`src/rtl/blinky_pkg.sv`:
```
// rtl/blinky_pkg.sv - shared mode type, clock constant and helpers for the blinky LED controller
package blinky_pkg;

  // Board system clock; parameter defaults are derived from it.
  localparam int CLK_HZ = 100_000_000;

  typedef enum logic [1:0] {
    MODE_OFF  = 2'd0,
    MODE_SLOW = 2'd1,
    MODE_FAST = 2'd2,
    MODE_ON   = 2'd3
  } blink_mode_t;

  function automatic int max_int(input int a, input int b);
    return (a > b) ? a : b;
  endfunction

endpackage

```
`src/rtl/btn_debounce.sv`:
```
// rtl/btn_debounce.sv - push-button synchronizer, debouncer and press-edge pulse generator
module btn_debounce #(
  parameter int DEBOUNCE_CYCLES = 1_000_000
) (
  input  logic clk,
  input  logic rst,
  input  logic btn,
  output logic level,
  output logic press
);

  localparam int CNT_W = $clog2(DEBOUNCE_CYCLES + 1);
  localparam logic [CNT_W-1:0] CNT_LAST = CNT_W'(DEBOUNCE_CYCLES - 1);

  if (DEBOUNCE_CYCLES < 1) begin : g_bad_debounce
    $error("btn_debounce: DEBOUNCE_CYCLES must be >= 1");
  end

  logic             s1_q, s1_d;
  logic             s2_q, s2_d;
  logic             stable_q, stable_d;
  logic             stable_dly_q, stable_dly_d;
  logic [CNT_W-1:0] cnt_q, cnt_d;
  logic             press_q, press_d;

  // Two-flop synchronizer, debounce counter and rising-edge detect of the accepted level.
  // Any sample that agrees with the accepted level restarts the count, so only an
  // unbroken run of DEBOUNCE_CYCLES disagreeing samples flips the level.
  always_comb begin
    s1_d         = btn;
    s2_d         = s1_q;
    stable_d     = stable_q;
    cnt_d        = '0;
    if (s2_q != stable_q) begin
      if (cnt_q == CNT_LAST) begin
        stable_d = s2_q;
      end else begin
        cnt_d = cnt_q + CNT_W'(1);
      end
    end
    stable_dly_d = stable_q;
    press_d      = stable_q & ~stable_dly_q;
  end

  // State registers with synchronous reset; a reset discards any debounce in progress.
  always_ff @(posedge clk) begin
    if (rst) begin
      s1_q         <= 1'b0;
      s2_q         <= 1'b0;
      stable_q     <= 1'b0;
      stable_dly_q <= 1'b0;
      cnt_q        <= '0;
      press_q      <= 1'b0;
    end else begin
      s1_q         <= s1_d;
      s2_q         <= s2_d;
      stable_q     <= stable_d;
      stable_dly_q <= stable_dly_d;
      cnt_q        <= cnt_d;
      press_q      <= press_d;
    end
  end

  assign level = stable_q;
  assign press = press_q;

endmodule

```
`src/rtl/blink_mode_ctrl.sv`:
```
// rtl/blink_mode_ctrl.sv - button-stepped OFF/SLOW/FAST/ON LED blink controller
module blink_mode_ctrl
  import blinky_pkg::*;
#(
  parameter int DEBOUNCE_CYCLES = CLK_HZ / 100,
  parameter int SLOW_HALF       = CLK_HZ / 2,
  parameter int FAST_HALF       = CLK_HZ / 8
) (
  input  logic       clk,
  input  logic       rst,
  input  logic       btn,
  output logic       led,
  output logic [1:0] mode,
  output logic       press
);

  localparam int PCNT_W = $clog2(max_int(SLOW_HALF, FAST_HALF));
  localparam logic [PCNT_W-1:0] SLOW_LAST = PCNT_W'(SLOW_HALF - 1);
  localparam logic [PCNT_W-1:0] FAST_LAST = PCNT_W'(FAST_HALF - 1);

  if (SLOW_HALF < 2) begin : g_bad_slow
    $error("blink_mode_ctrl: SLOW_HALF must be >= 2");
  end
  if (FAST_HALF < 2) begin : g_bad_fast
    $error("blink_mode_ctrl: FAST_HALF must be >= 2");
  end

  logic              press_w;
  logic              level_unused;
  blink_mode_t       mode_q, mode_d;
  logic              phase_q, phase_d;
  logic [PCNT_W-1:0] pcnt_q, pcnt_d;
  logic [PCNT_W-1:0] half_last;
  logic              led_q, led_d;

  btn_debounce #(
    .DEBOUNCE_CYCLES(DEBOUNCE_CYCLES)
  ) u_debounce (
    .clk  (clk),
    .rst  (rst),
    .btn  (btn),
    .level(level_unused),
    .press(press_w)
  );

  // Mode state register.
  always_ff @(posedge clk) begin
    if (rst) begin
      mode_q <= MODE_OFF;
    end else begin
      mode_q <= mode_d;
    end
  end

  // Mode next state: each accepted press steps to the next mode, wrapping ON back to OFF.
  always_comb begin
    mode_d = mode_q;
    if (press_w) begin
      case (mode_q)
        MODE_OFF:  mode_d = MODE_SLOW;
        MODE_SLOW: mode_d = MODE_FAST;
        MODE_FAST: mode_d = MODE_ON;
        MODE_ON:   mode_d = MODE_OFF;
        default:   mode_d = MODE_OFF;
      endcase
    end
  end

  // LED drive decode: OFF dark, ON lit, blink modes follow the phase.
  always_comb begin
    led_d = 1'b0;
    case (mode_q)
      MODE_OFF:  led_d = 1'b0;
      MODE_ON:   led_d = 1'b1;
      MODE_SLOW: led_d = phase_q;
      MODE_FAST: led_d = phase_q;
      default:   led_d = 1'b0;
    endcase
  end

  // Blink engine: half-period counter and phase. A mode change has priority over a
  // coincident wrap so every new mode starts lit with a full half-period.
  always_comb begin
    half_last = (mode_q == MODE_SLOW) ? SLOW_LAST : FAST_LAST;
    pcnt_d    = '0;
    phase_d   = 1'b1;
    if (!press_w && (mode_q == MODE_SLOW || mode_q == MODE_FAST)) begin
      if (pcnt_q == half_last) begin
        phase_d = ~phase_q;
      end else begin
        pcnt_d  = pcnt_q + PCNT_W'(1);
        phase_d = phase_q;
      end
    end
  end

  // Blink engine and LED output registers.
  always_ff @(posedge clk) begin
    if (rst) begin
      pcnt_q  <= '0;
      phase_q <= 1'b1;
      led_q   <= 1'b0;
    end else begin
      pcnt_q  <= pcnt_d;
      phase_q <= phase_d;
      led_q   <= led_d;
    end
  end

  assign led   = led_q;
  assign mode  = mode_q;
  assign press = press_w;

endmodule

```
`config.mk`:
```
export PLATFORM = asap7
export DESIGN_NAME = blink_mode_ctrl
export DESIGN_NICKNAME = d
export VERILOG_FILES = /design/src/rtl/blinky_pkg.sv /design/src/rtl/btn_debounce.sv /design/src/rtl/blink_mode_ctrl.sv
export SDC_FILE = /design/constraint.sdc
export NUM_CORES = 1
export LEC_CHECK = 0
export BUFFER_PORTS_ARGS = -buffer_cell BUFx3_ASAP7_75t_R
export CAP_MARGIN = 5
export CORE_MARGIN = 1
export CORE_UTILIZATION = 61
export CORNER = BC
export DETAILED_ROUTE_END_ITERATION = 10
export PLACE_DENSITY_LB_ADDON = 0.2
export SYNTH_ARGS = -nofsm -noshare
export SYNTH_HDL_FRONTEND = slang
export SYNTH_SLANG_ARGS = --single-unit
```
`constraint.sdc`:
```
# times in ps, capacitances in fF
create_clock -name clk -period 270 [get_ports clk]
set_clock_uncertainty 5 [all_clocks]
set_input_delay 0 -clock clk [delete_from_list [all_inputs] [get_ports clk]]
set_output_delay 0 -clock clk [all_outputs]
set_load 2 [all_outputs]
```
-- After elaboration in Yosys (flattened, before gate mapping)
Index checks and enable logic that the tools add are counted.
- output and inout port bits: 4
- memories: 0
- memory bits (read-only): 0
- word-level logic and storage cells: 35
- RAM bits: 0
- latch bits: 0
- register bits after elaboration: 55
- multipliers: 0
- reduce and logical (&&, ||, !) cells: 9
- equal/unequal tests: 6
- add/sub/neg operators: 2
- order comparisons: 0
- divide/modulo/power cells: 0
- multiplexer cells: 3
- bitwise gates (word level): 5
- shifts and indexed selects: 0
- operator list (kind ; number):
    $add A26 B1 Y26 const B ; 1
    $eq A26 B26 Y1 ; 1
    $mux W26 ; 1
    $add A20 B1 Y20 const B ; 1
    $eq A20 B20 Y1 const B ; 1
    $pmux W2 S4 ; 1
    $reduce_or A3 Y1 ; 2
    $eq A2 B2 Y1 const B ; 2
    $not A1 Y1 ; 4
    $reduce_or A2 Y1 ; 2
    $pmux W1 S3 ; 1
    $eq A2 B1 Y1 const B ; 1
    $logic_not A2 Y1 ; 1
    $reduce_and A2 Y1 ; 1
    $and A1 B1 Y1 ; 1
    $logic_and A1 B1 Y1 ; 1
    $logic_not A1 Y1 ; 1
    $logic_or A1 B1 Y1 ; 1
    $ne A1 B1 Y1 ; 1

-- Longest topological paths before layout
- depth in word-level cells: 5
- depth in mapped cells: 7

-- Modules after synthesis
From an unflattened synthesis, not the netlist that was laid out.
- cells, all modules: 272
- area, all modules: 38.943 um^2
- by module, submodules not included (module ; times used ; area an instance (um^2) ; seq. area each (um^2) ; cells an instance):
    blink_mode_ctrl ; 1 ; 20.689 ; 8.748 ; 153
    btn_debounce ; 1 ; 18.254 ; 7.290 ; 119

-- Least setup slack after synthesis
OpenSTA, ideal clock, no wires.
- kind: reg-to-reg
- start point: reg u_debounce.cnt_q[0]
- end point: reg u_debounce.cnt_q[16]
- data required time: 250.0 ps
- path slack: 42.7 ps
- stages on the path, launching flop included: 6
- data arrival time: 207.3 ps
- buffers on the path: 0
- library setup time: 15.0 ps
- cells stage by stage: DFFHQNx1 > OR5x1 > OR4x1 > OR4x1 > XOR2x2 > AND2x2
- word-level cells in the longest chain between the ends: 2
- ends and longest elaborated chain (element ; RTL line ; RTL):
    start, declared ; btn_debounce.sv:23 ; logic [CNT_W-1:0] cnt_q, cnt_d;
    start signal, assigned ; btn_debounce.sv:59 ; cnt_q <= cnt_d;
    parallel branches: the longest is 2 deep, another holds $add A20 B1 Y20 ; - ;
Several ways; the timed one is not identified.
A chain may end at the register's enable or synchronous reset.

-- Worst setup path after layout
Ends and elaborated chain as after synthesis.

==> out/metrics.yaml <==
status: "complete, no violations"
area_growth_pct: 8.36
start_util_pct: 63.4
drt-total-wl_um: 498
yosysUniqueCellTypes: 25
postSynthAreaPerCell_sq_um: 0.138
cap_violations: 0
dr_wl_m4_um: 32
ys_seq_area_share_pct: 46.2
yosys_warnings: 1
report.final.slew_viol_count: 0
worst_pin_slew_ps: 64.1
vias_per_cell: 6.74
fp.coreArea_sq_um: 54.7
routedWlPerCell_um: 1.54
pwr-share-clk_pct: 28.6
fillers: 311
drcViolationCount: 0
place_ws_ps: 32.9
cts_max_path_buffers: 2
finalHoldViolCount: 0
clk_pin_slew_ps: 32
synth_nets: 255
yosysTopAreaCellShare_pct: 46.2
power_mw: 0.439
rsz0062_at_grt: "false"
postPlaceCellArea_sq_um: 36.5
hp-class: "input pin to flop"
cts_resized: 0
crit_type: "flop to flop"
timing.setup.tns_ps: 0
swShare_pct: 22.0
numCtsBuffers: 5
required_ps: 300
combPwrFrac_pct: 1.7
synth.area.top_cells: "DFFHQNx1, AND3x1, NAND2x1"
vias: 2184
fin_area_sq_um: 37.6
syn-instance-count: 252
grt-ovfl-total: 0
cts_tree: "built"
path_max_fanout: 8
grt_start_max_net_pins: 25
rows: 27
p_sw_mw: 0.0968
max_slew_margin_pct: 80.0
h-tree-depth: 2
drive_above_1_share_pct: 25.9
die_w_um: 9.54
async_flop_share_pct: 0
final_antenna_net_count: 0
synth_ff_type: "DFFHQNx1"
leakage_nw: 22.3
fmax_mhz: 4190
boundaryPins: 7
port_buffers: 6
grt_pass1_vias: 2117
die_area_sq_um: 91.1
worstSkewPairLatency_ps: 43
setup_ws_ps: 31.2
fin_crit_ps: 239
finalCritPeriodShare_pct: 88.5
initialDrtViolationCount: 22
power_density_nw_per_um2: 11700
startpoint_type: "flop"
yosysTopAreaCell: "DFFHQNx1"
utilization_pct: 68.7
layout.nets: 273
endpoint_kind: "flop"
worstPathArrival_ps: 269
setup_viol: 0
die_y_um: 9.54
antennaDiodeCount: 0
p_int_mw: 0.342
syn_area_sq_um: 34.7
cts-root-buf: "BUFx2"
ir_worst_vdd_mv: 2.86
gp_congestion: 0.538
wl_m3_um: 242
grt_pass1_wl_um: 879
firstDrtPassIters: 4
pwr-share-seq_pct: 69.8
grt_usage_pct: 7.41
synth-seq-cells: 55
numClockSinks: 55
dp_hpwl_um: 355
m2_length_um: 216
[cell usage after synthesis (all sizes together) (2+ instances only)]
cell type and n:
DFFHQN 55, AND3 36, NAND2 27, OR4 20, OR3 19, INV 15, AND2 13, OAI21 13
OR2 12, XOR2 10, OA211 8, BUF 5, NOR2 5, OR5 4, AND4 2, AO21 2
[critical path, cell delays in order (launching register included)]
cell,delay [ps]
DFFHQNx1,53
OR5x1,46
OR4x1,47
OR4x1,38
XOR2x2,28
AND2x2,14
[cells by family (layout without fill, tap and decap cells)]
kind of cell | after synthesis | count (layout) | share of synthesized area, %
flops | 55 | 55 | 46.2
compound gates | 25 | 25 | 8.27
xor+xnor | 11 | 11 | 5.08
fa+ha+maj | 1 | 1 | 0.378
simple gates | 140 | 140 | 36.9
buf+inv | 20 | 38 | 3.19
[final timing paths]
check                                      from  slack (ps)  cells after the start                              end
max              u_debounce.cnt_q[0]$_SDFF_PP0_          31                      5  u_debounce.cnt_q[16]$_SDFF_PP0_
min                                         rst           8                      6                   led$_SDFF_PP0_
max reg2reg      u_debounce.cnt_q[0]$_SDFF_PP0_          31                      5  u_debounce.cnt_q[16]$_SDFF_PP0_
min reg2reg  u_debounce.stable_dly_q$_SDFF_PP0_          33                      1      u_debounce.press$_SDFF_PP0_
[cell type report]
cell class | instances | area, sq um | area share (%)
Clock buffer | 6 | 0.437 | 1.16
Clock inverter | 1 | 0.0729 | 0.194
Inverter | 15 | 0.656 | 1.74
Multi-Input combinational cell | 177 | 17.6 | 46.7
Sequential cell | 55 | 16.0 | 42.6
Tap cell | 54 | 1.57 | 4.19
Timing Repair Buffer | 16 | 1.27 | 3.37
[power by group through the flow]
stage               registers, mW  logic, mW  clock network [mW]
floorplan                   0.318    0.00293                   0
detailed placement          0.318    0.00432                   0
CTS                         0.306    0.00705               0.127
finish                      0.306    0.00727               0.125
global placement            0.318    0.00432                   0
global route                0.307    0.00754               0.136
[layer usage]
| metal | vias up | GRT usage (%) |
|---|---|---|
| M4 | 9 | 2.39 |
| M5 | 2 | 1.87 |
| M2 | 1179 | 17.0 |
| M7 | - | 0 |
| M6 | 0 | 0 |
| M3 | 74 | 14.7 |
| M1 | 920 | - |
[cells in the final DEF (no fill, tap or decap), types with 2 or more instances in the layout]
master | netlist | final
OR5x1 | 4 | 4
NOR2x1 | 5 | 5
AND4x1 | 2 | 2
AND2x2 | 13 | 13
OR3x1 | 19 | 19
AND3x1 | 35 | 35
OR4x1 | 20 | 20
XOR2x2 | 10 | 10
OR2x2 | 12 | 12
BUFx3 | 1 | 7
BUFx2 | 3 | 15
INVx1 | 15 | 15
DFFHQNx1 | 55 | 55
OA211x2 | 8 | 8
OAI21x1 | 13 | 13
AO21x1 | 2 | 2
NAND2x1 | 27 | 27
[registers in the layout, summed over array words and instances (netlist names)]
signal	flops
u_debounce.s2_q	1
mode	2
led	1
u_debounce.stable_dly_q	1
phase_q	1
u_debounce.level	1
u_debounce.press	1
pcnt_q	26
u_debounce.s1_q	1
u_debounce.cnt_q	20
[what timing repair did]
| action | 4_1_cts | 5_1_grt |
|---|---|---|
| setup buffers | 0 | 0 |
| hold buffers | 9 | 0 |
| hold endpoints to repair | 15 | 0 |
[stage by stage]
stage | instances | hold slack (ps)
after CTS | 324 | 5.82
after global placement | 308 | 4.91
after floorplan | 252 | -9.79
after detailed placement | 308 | 5.14
after global routing | 324 | 5.77
final | 324 | 8.13
No activity file was read; power rests on OpenSTA's default activity.
